## src/rtl/mul_pkg.sv

```systemverilog
// Shared constants for the sequential shift-add multiplier: operand width,
// iteration counter sizing and FSM state encodings.
package mul_pkg;

    // Operand width; the datapath and the ripple adder are built for 32 only.
    localparam int MUL_W = 32;

    // Iteration counter holds 0..MUL_W, so it needs log2(MUL_W)+1 bits.
    localparam int CNT_W = $clog2(MUL_W) + 1;

    // Counter value seen in the last CALC cycle (before it increments).
    localparam logic [CNT_W-1:0] CNT_LAST = CNT_W'(MUL_W - 1);

    // FSM encodings; 2'b11 is unused and recovers to IDLE.
    localparam logic [1:0] ST_IDLE = 2'b00;
    localparam logic [1:0] ST_CALC = 2'b01;
    localparam logic [1:0] ST_DONE = 2'b10;

endpackage

```

## src/rtl/add1.sv

```systemverilog
// 32-bit ripple-carry adder: sum/c_out = a + b + c_in.
module add1 (
    input  logic [31:0] a,
    input  logic [31:0] b,
    input  logic        c_in,
    output logic [31:0] sum,
    output logic        c_out
);

    // Carry ripples bit by bit from c_in up to c_out.
    always_comb begin
        logic c;
        sum = '0;
        c   = c_in;
        for (int i = 0; i < 32; i++) begin
            sum[i] = a[i] ^ b[i] ^ c;
            c      = (a[i] & b[i]) | (c & (a[i] ^ b[i]));
        end
        c_out = c;
    end

endmodule

```

## src/rtl/mul_seq_ctrl.sv

```systemverilog
// Sequential unsigned multiplier: 32 shift-add steps through one ripple
// adder, producing a 64-bit product split into prod_hi/prod_lo.
//
// Handshake: start is sampled only while idle (busy=0 and done=0); a start
// seen in that cycle is accepted and a/b are captured on the same edge.
// Starts during CALC or DONE are dropped, never queued. done pulses for
// exactly one cycle and the product registers hold until the next
// completion or reset. All outputs come straight from flops.
module mul_seq_ctrl
    import mul_pkg::*;
#(
    parameter int W = MUL_W
) (
    input  logic         clk,
    input  logic         rst,
    input  logic         start,
    input  logic [W-1:0] a,
    input  logic [W-1:0] b,
    output logic         busy,
    output logic         done,
    output logic [W-1:0] prod_hi,
    output logic [W-1:0] prod_lo,
    output logic [1:0]   dbg_state
);

    logic [1:0]       state_q, state_d;
    logic [W-1:0]     m_q, m_d;
    logic [W-1:0]     q_q, q_d;
    logic [W-1:0]     acc_q, acc_d;
    logic [CNT_W-1:0] cnt_q, cnt_d;
    logic             busy_q, busy_d;
    logic             done_q, done_d;
    logic [W-1:0]     hi_q, hi_d;
    logic [W-1:0]     lo_q, lo_d;

    logic [W-1:0]     addend;
    logic [W-1:0]     sum;
    logic             c_out;

    // Add the multiplicand only when the current multiplier LSB is set.
    always_comb begin
        addend = q_q[0] ? m_q : '0;
    end

    add1 u_add (
        .a     (acc_q),
        .b     (addend),
        .c_in  (1'b0),
        .sum   (sum),
        .c_out (c_out)
    );

    // Next-state and datapath: capture on start, shift-add in CALC, latch
    // the product on the edge that enters DONE.
    always_comb begin
        state_d = state_q;
        m_d     = m_q;
        q_d     = q_q;
        acc_d   = acc_q;
        cnt_d   = cnt_q;
        hi_d    = hi_q;
        lo_d    = lo_q;
        case (state_q)
            ST_IDLE: begin
                if (start) begin
                    m_d     = a;
                    q_d     = b;
                    acc_d   = '0;
                    cnt_d   = '0;
                    state_d = ST_CALC;
                end
            end
            ST_CALC: begin
                // Carry-out becomes the new ACC MSB; the bit shifted out of
                // ACC enters the top of Q, which ends up as the low half.
                acc_d = {c_out, sum[W-1:1]};
                q_d   = {sum[0], q_q[W-1:1]};
                cnt_d = cnt_q + CNT_W'(1);
                if (cnt_q == CNT_LAST) begin
                    state_d = ST_DONE;
                    hi_d    = {c_out, sum[W-1:1]};
                    lo_d    = {sum[0], q_q[W-1:1]};
                end
            end
            ST_DONE: begin
                state_d = ST_IDLE;
            end
            default: begin
                state_d = ST_IDLE;
            end
        endcase
        busy_d = (state_d == ST_CALC);
        done_d = (state_d == ST_DONE);
    end

    // State and output registers; reset wins over every transition.
    always_ff @(posedge clk) begin
        if (rst) begin
            state_q <= ST_IDLE;
            m_q     <= '0;
            q_q     <= '0;
            acc_q   <= '0;
            cnt_q   <= '0;
            busy_q  <= 1'b0;
            done_q  <= 1'b0;
            hi_q    <= '0;
            lo_q    <= '0;
        end else begin
            state_q <= state_d;
            m_q     <= m_d;
            q_q     <= q_d;
            acc_q   <= acc_d;
            cnt_q   <= cnt_d;
            busy_q  <= busy_d;
            done_q  <= done_d;
            hi_q    <= hi_d;
            lo_q    <= lo_d;
        end
    end

    assign busy      = busy_q;
    assign done      = done_q;
    assign prod_hi   = hi_q;
    assign prod_lo   = lo_q;
    assign dbg_state = state_q;

endmodule
```

## config.mk

```make
export PLATFORM = ihp-sg13g2
export DESIGN_NAME = mul_seq_ctrl
export DESIGN_NICKNAME = d
export VERILOG_FILES = /design/src/rtl/mul_pkg.sv /design/src/rtl/add1.sv /design/src/rtl/mul_seq_ctrl.sv
export SDC_FILE = /design/constraint.sdc
export NUM_CORES = 1
export LEC_CHECK = 0
export BUFFER_PORTS_ARGS = -buffer_cell sg13g2_buf_2
export CAP_MARGIN = 20
export CORE_ASPECT_RATIO = 1.1
export CORE_MARGIN = 17
export CORE_UTILIZATION = 55
export CTS_CLUSTER_DIAMETER = 80
export DETAILED_ROUTE_END_ITERATION = 10
export HOLD_SLACK_MARGIN = 0.05
export PLACE_DENSITY = 0.84
export SYNTH_ARGS = -nofsm -noshare
export SYNTH_HDL_FRONTEND = slang
export SYNTH_SLANG_ARGS = --single-unit
```

## constraint.sdc

```tcl
create_clock -name clk -period 4.2 [get_ports clk]
set_input_delay 0.84 -clock clk [delete_from_list [all_inputs] [get_ports clk]]
set_output_delay 0.84 -clock clk [all_outputs]
set_load 0.02 [all_outputs]
```

==> flow_summary.json, run 1 <==
{
  "synth_compound_area_share_pct": 15.70,
  "cts_buffer_depth": 3,
  "netlist_top_cells_count": "nand2_1, dfrbpq_1, nor2_1",
  "clock_latency_ns": 0.37,
  "cts_buffers": 49,
  "power_density_nw_per_um2": 197.1,
  "start_util_pct": 55.84,
  "seq_area_frac_synth_pct": 46.70,
  "fin_area_um2": 20840,
  "nets": 1569,
  "io_buffers": 134,
  "final_max_slew_viol_count": 0,
  "fin_total_pwr_mw": 4.109,
  "wl_mm": 34.44,
  "post_dp_cell_area_um2": 19290,
  "vias": 8640,
  "p_leak_nw": 775.6,
  "maxCapViolations": 0,
  "path_clk_slew_ns": 0.03,
  "setup_viol": 0,
  "gp_congestion": 0.5113,
  "synth-seq-cells": 168,
  "cts_setup_buffers": 0,
  "num_antenna_cells": 0,
  "wl_per_cell_um": 22.83,
  "synth_area_leaders": "dfrbpq_1, nand2_1, nor2_1, a21oi_1, o21ai_1",
  "yosysTopAreaCellShare_pct": 46.70,
  "stdcell_count": 1508,
  "grt_first_pass_wirelength_mm": 54.67,
  "dieArea_um2": 45390,
  "failed_checks": "max-fanout violations",
  "min_period_ns": 3.120,
  "hold_viol": 0,
  "ys.flop_type": "dfrbpq_1",
  "core_um2": 31560,
  "ant_nets": 0,
  "worstSetupPathType": "reg2reg",
  "syn_area_um2": 17630,
  "vias_per_cell": 5.729,
  "dpl.cell_count": 1451,
  "first_pass_iters": 5,
  "ys_types": 39,
  "yosysWarningCount": 1,
  "worstSetupEndpointType": "flop",
  "status": "finished, violations left",
  "worst-slew-pin-transition_ns": 0.4779,
  "syn_area_per_cell_um2": 15.00,
  "synthSimpleGateAreaFrac_pct": 23.95,
  "slew_headroom_pct": 80.94,
  "drc": 0,
  "p_sw_share_pct": 16.64,
  "holdBufCountCts": 0,
  "hold-worst-slack_ns": 0.2954,
  "cts_tree": "built",
  "gr-total-overflow": 0,
  "dpl.hpwl_mm": 27.10,
  "fin_crit_sh_pct": 74.29,
  "synth-xor-area-share_pct": 4.530,
  "grt_max_degree": 17,
  "required_ns": 4.45,
  "die_x_um": 204.7,
  "grt_pass1_vias": 8641,
  "well_tap_count": 0,
  "hp-class": "reg2reg",
  "path_max_fanout": 8,
  "synth_most_common_cell": "nand2_1",
  "place_ws_ns": 1.152,
  "ios": 135,
  "pwr-share-seq_pct": 54.9,
  "antenna_found_initial": 0,
  "grt_util_all_layers_pct": 10.10,
  "htree_levels": 5,
  "setup_slack_ns": 1.080,
  "rows": 49,
  "synth_area_leader_cell": "dfrbpq_1",
  "syn_inst": 1175,
  "combPwrFrac_pct": 4.7,
  "ir_drop_mv": 2.354,
  "drv_fanout": 1,
  "intPower_mw": 3.424,
  "first_iter_violations": 426,
  "postLayoutCoreUtil_pct": 66.03,
  "critPathArrivalTime_ns": 3.37,
  "worstSetupStartpointType": "flop",
  "power_switching_mw": 0.6838,
  "max_clock_freq_mhz": 320.5,
  "syn_to_final_growth_pct": 18.24,
  "muxShareOfSynthArea_pct": 0.1030,
  "drive_above_1_share_pct": 13.13,
  "rsz0062_at_grt": "false",
  "die_h_um": 221.8,
  "synth_comb_area_leader": "simple AND/OR/NAND/NOR gates",
  "nFillCells": 1628,
  "cts_sinks": 168,
  "fin_setup_tns_ns": 0,
  "power_frac_clock_pct": 40.4,
  "finClkSkew_ns": 0.01330,
  "cts_resized": 0,
  "ctsRootBufferMaster": "buf_8"
}
-- path summary, 6_finish.rpt --
kind | start | endpoint | slack (ns) | cells past startpoint
worst min-delay path | prod_lo[23]$_SDFFE_PP0P_ | prod_lo[23]$_SDFFE_PP0P_ | 0.30 | 2
worst max-delay path | q_q[0]$_SDFFE_PP0P_ | acc_q[29]$_SDFFE_PP0P_ | 1.08 | 17
worst min register to register | prod_lo[23]$_SDFFE_PP0P_ | prod_lo[23]$_SDFFE_PP0P_ | 0.30 | 2
worst max register to register | q_q[0]$_SDFFE_PP0P_ | acc_q[29]$_SDFFE_PP0P_ | 1.08 | 17
-- worst max-delay path, stage by stage, from the launching register on --
cell and delay (ns):
dfrbpq_1 0.23, buf_1 0.17, buf_1 0.18, a21o_1 0.16, nand4_1 0.12, a221oi_1 0.12
a221oi_1 0.08, or3_1 0.25, a221oi_1 0.36, a221oi_1 0.25, o21ai_1 0.23, nand4_1 0.13
nand4_1 0.15, and4_1 0.20, nor4_2 0.05, xor2_1 0.11, o21ai_1 0.10, and2_1 0.10
-- power groups by stage --
stage               Clock (mW)  Sequential, mW  Combinational (mW)
detailed placement           0            2.27               0.188
global route              1.75            2.26               0.217
floorplan                    0            2.26               0.160
finish                    1.66            2.26               0.193
global placement             0            2.27               0.183
CTS                       1.67            2.26               0.189
-- area by class of cell --
cell class | instances | area (µm²) | area share, %
multi-input cells | 863 | 7806 | 37.45
inverters | 25 | 147.0 | 0.7052
flip-flops and latches | 168 | 8230 | 39.49
repair buffers | 227 | 1891 | 9.072
tie cells | 168 | 1219 | 5.851
clock inverters | 8 | 43.55 | 0.2090
clock buffers | 49 | 1504 | 7.217
-- cell usage in the layout, fill, tap and decap left out, types with 2 or more instances in the layout --
cell / n
nand4_1: 9
buf_2: 134
tiehi: 168
and4_1: 4
nand3b_1: 5
or3_1: 3
nand2b_1: 5
a21o_2: 2
buf_8: 33
nor2b_1: 9
or2_2: 3
a21oi_1: 119
xnor2_1: 35
a221oi_1: 10
a21o_1: 15
nand2_1: 206
and3_1: 2
nor4_1: 6
nor3_1: 56
buf_16: 16
nand2_2: 2
nor2_1: 157
a22oi_1: 42
and2_2: 2
o21ai_1: 94
inv_4: 2
dfrbpq_1: 168
buf_1: 93
or2_1: 11
xor2_1: 20
inv_1: 31
and2_1: 24
nand3_1: 17
-- metal layers --
| metal | GRT usage, % | wire, µm |
|---|---|---|
| Metal5 | 0 | 0 |
| Metal4 | 0.09886 | 1308 |
| Metal3 | 15.12 | 14360 |
| Metal2 | 26.52 | 18770 |
-- state kept, by name (all words and copies together) (netlist names) --
| register | cells |
|---|---|
| prod_hi | 32 |
| dbg_state | 2 |
| acc_q | 32 |
| prod_lo | 32 |
| cnt_q | 6 |
| m_q | 32 |
| q_q | 32 |
-- logic make-up after synthesis --
kind of cell / after synthesis
AND/OR/NAND/NOR: 524
AO/OA/AOI/OAI: 283
flip-flops: 168
buffers and inverters: 143
XOR/XNOR: 55
multiplexers: 1
other: 1
No activity file was read; power rests on OpenSTA's default activity.
==> inputs of run 2 (changes only) <==
Clock period 4.2 ns to 3.24 ns, I/O delays scaled along.
==> run 2 against run 1 <==
- critical endpoint unchanged
- cell area up 0.30%
- the flow still finishes with violations (max-fanout violations)
- sequential share of layout area is 0.12 points lower
- sequential cell count is the same
- first-iteration DRC count rose by 15%
- global-route usage up 0.24 points
- largest cell class unchanged
- utilization increased by 0.20 points
- largest power group unchanged
- clock power grew 30%
- setup slack got worse by 0.82 ns
==> flow_summary.json, run 2 (synthesis gave the netlist of run 1 again) <==
{
  "status": "finished, violations left",
  "well_tap_count": 0,
  "p_leak_nw": 775.5,
  "max_clock_freq_mhz": 335.4,
  "slowest_stage": "nor4_1",
  "intPower_mw": 4.442,
  "power_switching_mw": 0.8948,
  "worst-slew-pin-transition_ns": 1.021,
  "required_ns": 3.49,
  "r2r_start": "q_q[0]$_SDFFE_PP0P_",
  "wl_per_cell_um": 23.07,
  "clock_latency_ns": 0.38,
  "grt_first_pass_wirelength_mm": 55.30,
  "pwr-share-seq_pct": 54.8,
  "path_max_fanout": 8,
  "worst_path_largest_cell_delay_ns": 0.30,
  "start_util_pct": 55.84,
  "worstSetupEndpointType": "flop",
  "ios": 135,
  "die_x_um": 204.7,
  "min_period_ns": 2.981,
  "drc": 0,
  "dpl.hpwl_mm": 27.00,
  "dieArea_um2": 45390,
  "path_clk_slew_ns": 0.03,
  "grt_util_all_layers_pct": 10.34,
  "r2r_cells": 17,
  "power_frac_clock_pct": 40.4,
  "die_h_um": 221.8,
  "vias_per_cell": 5.756,
  "first_iter_violations": 488,
  "slew_headroom_pct": 59.27,
  "hold_viol": 0,
  "hp-start": "prod_lo[14]$_SDFFE_PP0P_",
  "htree_levels": 5,
  "hp-class": "reg2reg",
  "vias": 8714,
  "antenna_found_initial": 0,
  "drv_fanout": 1,
  "cts_buffers": 49,
  "first_pass_iters": 4,
  "ctsRootBufferMaster": "buf_8",
  "crit_top_cell": "a221oi_1",
  "critical-path-top-delay-family": "simple AND/OR/NAND/NOR gates",
  "cts_buffer_depth": 3,
  "worstSetupStartpointType": "flop",
  "postLayoutCoreUtil_pct": 66.23,
  "worst-path-buf-inv": 4,
  "final_cell_mix": "nand2_1, dfrbpq_1, tiehi",
  "maxCapViolations": 0,
  "ir_drop_mv": 4.661,
  "p_sw_share_pct": 16.77,
  "hold_depth": 2,
  "power_density_nw_per_um2": 255.3,
  "cts_sinks": 168,
  "core_um2": 31560,
  "critPathArrivalTime_ns": 3.23,
  "combPwrFrac_pct": 4.8,
  "fin_total_pwr_mw": 5.337,
  "rsz0062_at_grt": "false",
  "setup_viol": 0,
  "fin_crit_sh_pct": 92.02,
  "startpoint": "q_q[0]$_SDFFE_PP0P_",
  "cts_resized": 0,
  "syn_to_final_growth_pct": 18.60,
  "path_cells": "buf_8, inv_4, buf_1, nor4_1, a221oi_1, or3_1, a221oi_1, buf_1, a221oi_1, o21ai_1, nand4_1, nand4_1, and4_1, nor4_2, xor2_1, o21ai_1, and2_1",
  "setup_slack_ns": 0.2586,
  "finClkSkew_ns": 0.01430,
  "grt_max_degree": 17,
  "worstSetupPathType": "reg2reg",
  "wl_mm": 34.93,
  "holdBufCountCts": 0,
  "final_max_slew_viol_count": 0,
  "cp.depth": 17,
  "gp_congestion": 0.5106,
  "rows": 49,
  "place_ws_ns": 0.3218,
  "fin_setup_tns_ns": 0,
  "grt_pass1_vias": 8724,
  "io_buffers": 134,
  "nets": 1575,
  "gr-total-overflow": 0,
  "final_common_cell": "nand2_1",
  "num_antenna_cells": 0,
  "drive_above_1_share_pct": 13.28,
  "failed_checks": "max-fanout violations",
  "ant_nets": 0,
  "cts_tree": "built"
}
run 2: cell type report:
cell class,instances,area [µm²]
Clock buffer,49,1504
Clock inverter,8,43.55
Fill cell,1611,10660
Inverter,25,147.0
Multi-Input combinational cell,863,7806
Sequential cell,168,8230
Tie cell,168,1219
Timing Repair Buffer,233,1954
run 2: power by group through the flow:
stage                     Clock, mW  Sequential (mW)  Combinational [mW]
after floorplan                   0             2.92               0.208
after global placement            0             2.95               0.240
after detailed placement          0             2.95               0.246
after CTS                      2.17             2.93               0.249
after global routing           2.27             2.93               0.285
final                          2.16             2.93               0.254
run 2: what timing repair did:
action	4_1_cts	5_1_grt
setup endpoints to repair	0	3
setup buffers	0	3
endpoints found under the hold margin	0	0
run 2: path summary, 6_finish.rpt:
| kind | slack, ns | end |
|---|---|---|
| setup / recovery | 0.26 | acc_q[29]$_SDFFE_PP0P_ |
| hold / removal | 0.30 | prod_lo[14]$_SDFFE_PP0P_ |
| setup reg to reg | 0.26 | acc_q[29]$_SDFFE_PP0P_ |
| hold reg to reg | 0.30 | prod_lo[14]$_SDFFE_PP0P_ |
run 2: stage by stage:
| step | std cells | hold slack [ns] | cell area, µm² |
|---|---|---|---|
| finish | 1514 | 0.2956 | 20900 |
| global route | 1514 | 0.3095 | 20900 |
| CTS | 1511 | 0.2965 | 20880 |
| detailed placement | 1454 | 0.2912 | 19330 |
| global placement | 1454 | 0.2859 | 19330 |
| floorplan | 1342 | 0.2850 | 18840 |
run 2: worst reg2reg max path: stages (launching register included):
cell	delay [ns]
dfrbpq_1	0.28
buf_8	0.14
inv_4	0.03
buf_1	0.18
nor4_1	0.30
a221oi_1	0.16
or3_1	0.25
a221oi_1	0.18
buf_1	0.16
a221oi_1	0.15
o21ai_1	0.21
nand4_1	0.15
nand4_1	0.13
and4_1	0.19
nor4_2	0.05
xor2_1	0.11
o21ai_1	0.10
and2_1	0.10
run 2: per-layer routing:
layer	vias up	GRT usage (%)	wire length, µm
Metal1	4563	-	-
Metal2	3867	26.34	18420
Metal3	282	15.76	14660
Metal4	2	0.5437	1854
Metal5	-	0	2
==> inputs of run 3 (changes only) <==
Settings changed: CTS_BUF_LIST set to sg13g2_buf_16.
==> run 3 against run 2 <==
- the flow still finishes with violations (max-fanout violations)
- register-to-register slack better by 0.02 ns
- die area stayed put
- first-iteration DRC count is 16% higher
- hold slack better by 0.00086 ns
- wire length is 1.4% higher
- global-route usage is 0.13 points higher
- setup slack better by 0.024 ns
- maximum frequency is 0.81% higher
- clock skew is 0.0093 ns lower
- cell area is 3.4% higher
- cell count is 0.13% lower
- largest power group is now clock
==> flow_summary.json, run 3 (synthesis gave the netlist of run 1 again) <==
{
  "wl_mm": 35.41,
  "final_common_cell": "nand2_1",
  "first_iter_violations": 567,
  "grt_util_all_layers_pct": 10.47,
  "path_cells": "buf_8, inv_4, buf_1, nor4_1, a221oi_1, or3_1, a221oi_1, buf_1, a221oi_1, o21ai_1, nand4_1, nand4_1, and4_1, nor4_2, xor2_1, o21ai_1, and2_1",
  "slew_headroom_pct": 58.28,
  "worst-path-buf-inv": 4,
  "first_pass_iters": 5,
  "ir_drop_mv": 4.985,
  "min_period_ns": 2.957,
  "cts_buffers": 49,
  "worst_path_largest_cell_delay_ns": 0.29,
  "power_density_nw_per_um2": 286.3,
  "multi_input_area_um2": 7806,
  "ctsRootBufferMaster": "buf_16",
  "cts_resized": 0,
  "regArea_um2": 8230,
  "hp-start": "prod_lo[14]$_SDFFE_PP0P_",
  "critPathArrivalTime_ns": 3.13,
  "drc": 0,
  "path_max_fanout": 8,
  "worstSetupStartpointType": "flop",
  "whs_endpoint": "prod_lo[14]$_SDFFE_PP0P_",
  "required_ns": 3.41,
  "rows": 49,
  "vias": 8811,
  "finClkSkew_ns": 0.005028,
  "slowest_stage": "nor4_1",
  "final_max_slew_viol_count": 0,
  "setup_slack_ns": 0.2826,
  "rsz0062_at_grt": "false",
  "htree_levels": 5,
  "worst-slew-pin-transition_ns": 1.046,
  "worstSetupEndpointType": "flop",
  "die_h_um": 221.8,
  "grt_first_pass_wirelength_mm": 55.97,
  "crit_top_cell": "a221oi_1",
  "fin_setup_tns_ns": 0,
  "r2r_end": "acc_q[29]$_SDFFE_PP0P_",
  "max_clock_freq_mhz": 338.1,
  "maxCapViolations": 0,
  "wl_metal4_mm": 2.167,
  "fin_crit_sh_pct": 91.28,
  "ant_nets": 0,
  "grt_max_degree": 17,
  "drive_above_1_share_pct": 13.29,
  "core_um2": 31560,
  "setup_viol": 0,
  "holdBufCountCts": 0,
  "final_cell_mix": "nand2_1, dfrbpq_1, tiehi",
  "ios": 135,
  "worstSetupPathType": "reg2reg",
  "dieArea_um2": 45390,
  "cts_setup_buffers": 0,
  "well_tap_count": 0,
  "hold_depth": 2,
  "hold_viol": 0,
  "nets": 1573,
  "drv_fanout": 1,
  "gp_congestion": 0.5106,
  "wl_metal2_mm": 18.43,
  "cts_buffer_depth": 3,
  "gr-total-overflow": 0,
  "r2r_cells": 17,
  "r2r_setup_slack_ns": 0.28,
  "grt_pass1_vias": 8727,
  "stdcell_count": 1512,
  "cts_sinks": 168,
  "cp.depth": 17,
  "syn_to_final_growth_pct": 22.60,
  "path_clk_slew_ns": 0.02,
  "antenna_found_initial": 0,
  "critical-path-top-delay-family": "simple AND/OR/NAND/NOR gates",
  "place_ws_ns": 0.3218,
  "failed_checks": "max-fanout violations",
  "die_x_um": 204.7,
  "dpl.cell_count": 1454,
  "clock_latency_ns": 0.29,
  "vias_per_cell": 5.827,
  "hp-class": "reg2reg",
  "dpl.hpwl_mm": 27.00,
  "routed-wl-metal3_mm": 14.78,
  "num_antenna_cells": 0,
  "p_leak_nw": 761.3,
  "wl_per_cell_um": 23.42,
  "nFillCells": 1518,
  "start_util_pct": 55.84,
  "r2r_start": "q_q[0]$_SDFFE_PP0P_",
  "status": "finished, violations left",
  "io_buffers": 134,
  "cts_tree": "built"
}
## run 3: cell types whose count changed in the layout (fill, tap and decap cells not counted)
| cell | delta |
|---|---|
| buf_1 | -2 |
| buf_16 | +33 |
| buf_8 | -33 |
## run 3: layout make-up
| type | count | area share, % |
|---|---|---|
| tie | 168 | 5.643 |
| clock inverter | 8 | 0.2015 |
| timing repair buffer | 231 | 8.976 |
| sequential | 168 | 38.09 |
| clock buffer | 49 | 10.29 |
| inverter | 25 | 0.6802 |
| multi-input combinational | 863 | 36.12 |
## run 3: routing by layer
layer / share of wire [%] / global-route usage [%]
Metal5: 0.076 / 0
Metal3: 42 / 15.62
Metal2: 52 / 26.96
Metal4: 6.1 / 0.7118
## run 3: worst register-to-register path: cells and delay by family (launching register included)
family,cells,stage delay [ns]
compound gates,5,0.82
xor+xnor,1,0.11
buf+inv,4,0.50
flops,1,0.28
simple gates,7,1.16
## run 3: worst max-delay path by stage
stage	from	to	slack, ns
final	q_q[0]$_SDFFE_PP0P_	acc_q[29]$_SDFFE_PP0P_	0.28
after floorplan	q_q[0]$_SDFFE_PP0P_	acc_q[29]$_SDFFE_PP0P_	0.71
after detailed placement	q_q[0]$_SDFFE_PP0P_	prod_hi[29]$_SDFFE_PP0P_	0.32
after global placement	q_q[0]$_SDFFE_PP0P_	prod_hi[29]$_SDFFE_PP0P_	0.42
after global routing	q_q[0]$_SDFFE_PP0P_	acc_q[29]$_SDFFE_PP0P_	0.007
after CTS	q_q[0]$_SDFFE_PP0P_	prod_hi[29]$_SDFFE_PP0P_	0.29
## run 3: metrics by stage
stage               total power [mW]  hold WS [ns]  util [%]  cell area [µm²]
floorplan                      3.133        0.2850         -            18840
global placement               3.187        0.2859     61.26            19330
detailed placement             3.195        0.2912     61.26            19330
CTS                            6.202        0.2968     68.44            21600
global route                   6.338        0.3079     68.46            21610
finish                         6.186        0.2964     68.46            21610
## run 3: where the power goes
group	internal (mW)	total, mW	switching (mW)
logic	0.0885	0.256	0.167
registers	2.89	2.93	0.0446
clock network	2.20	3.00	0.803
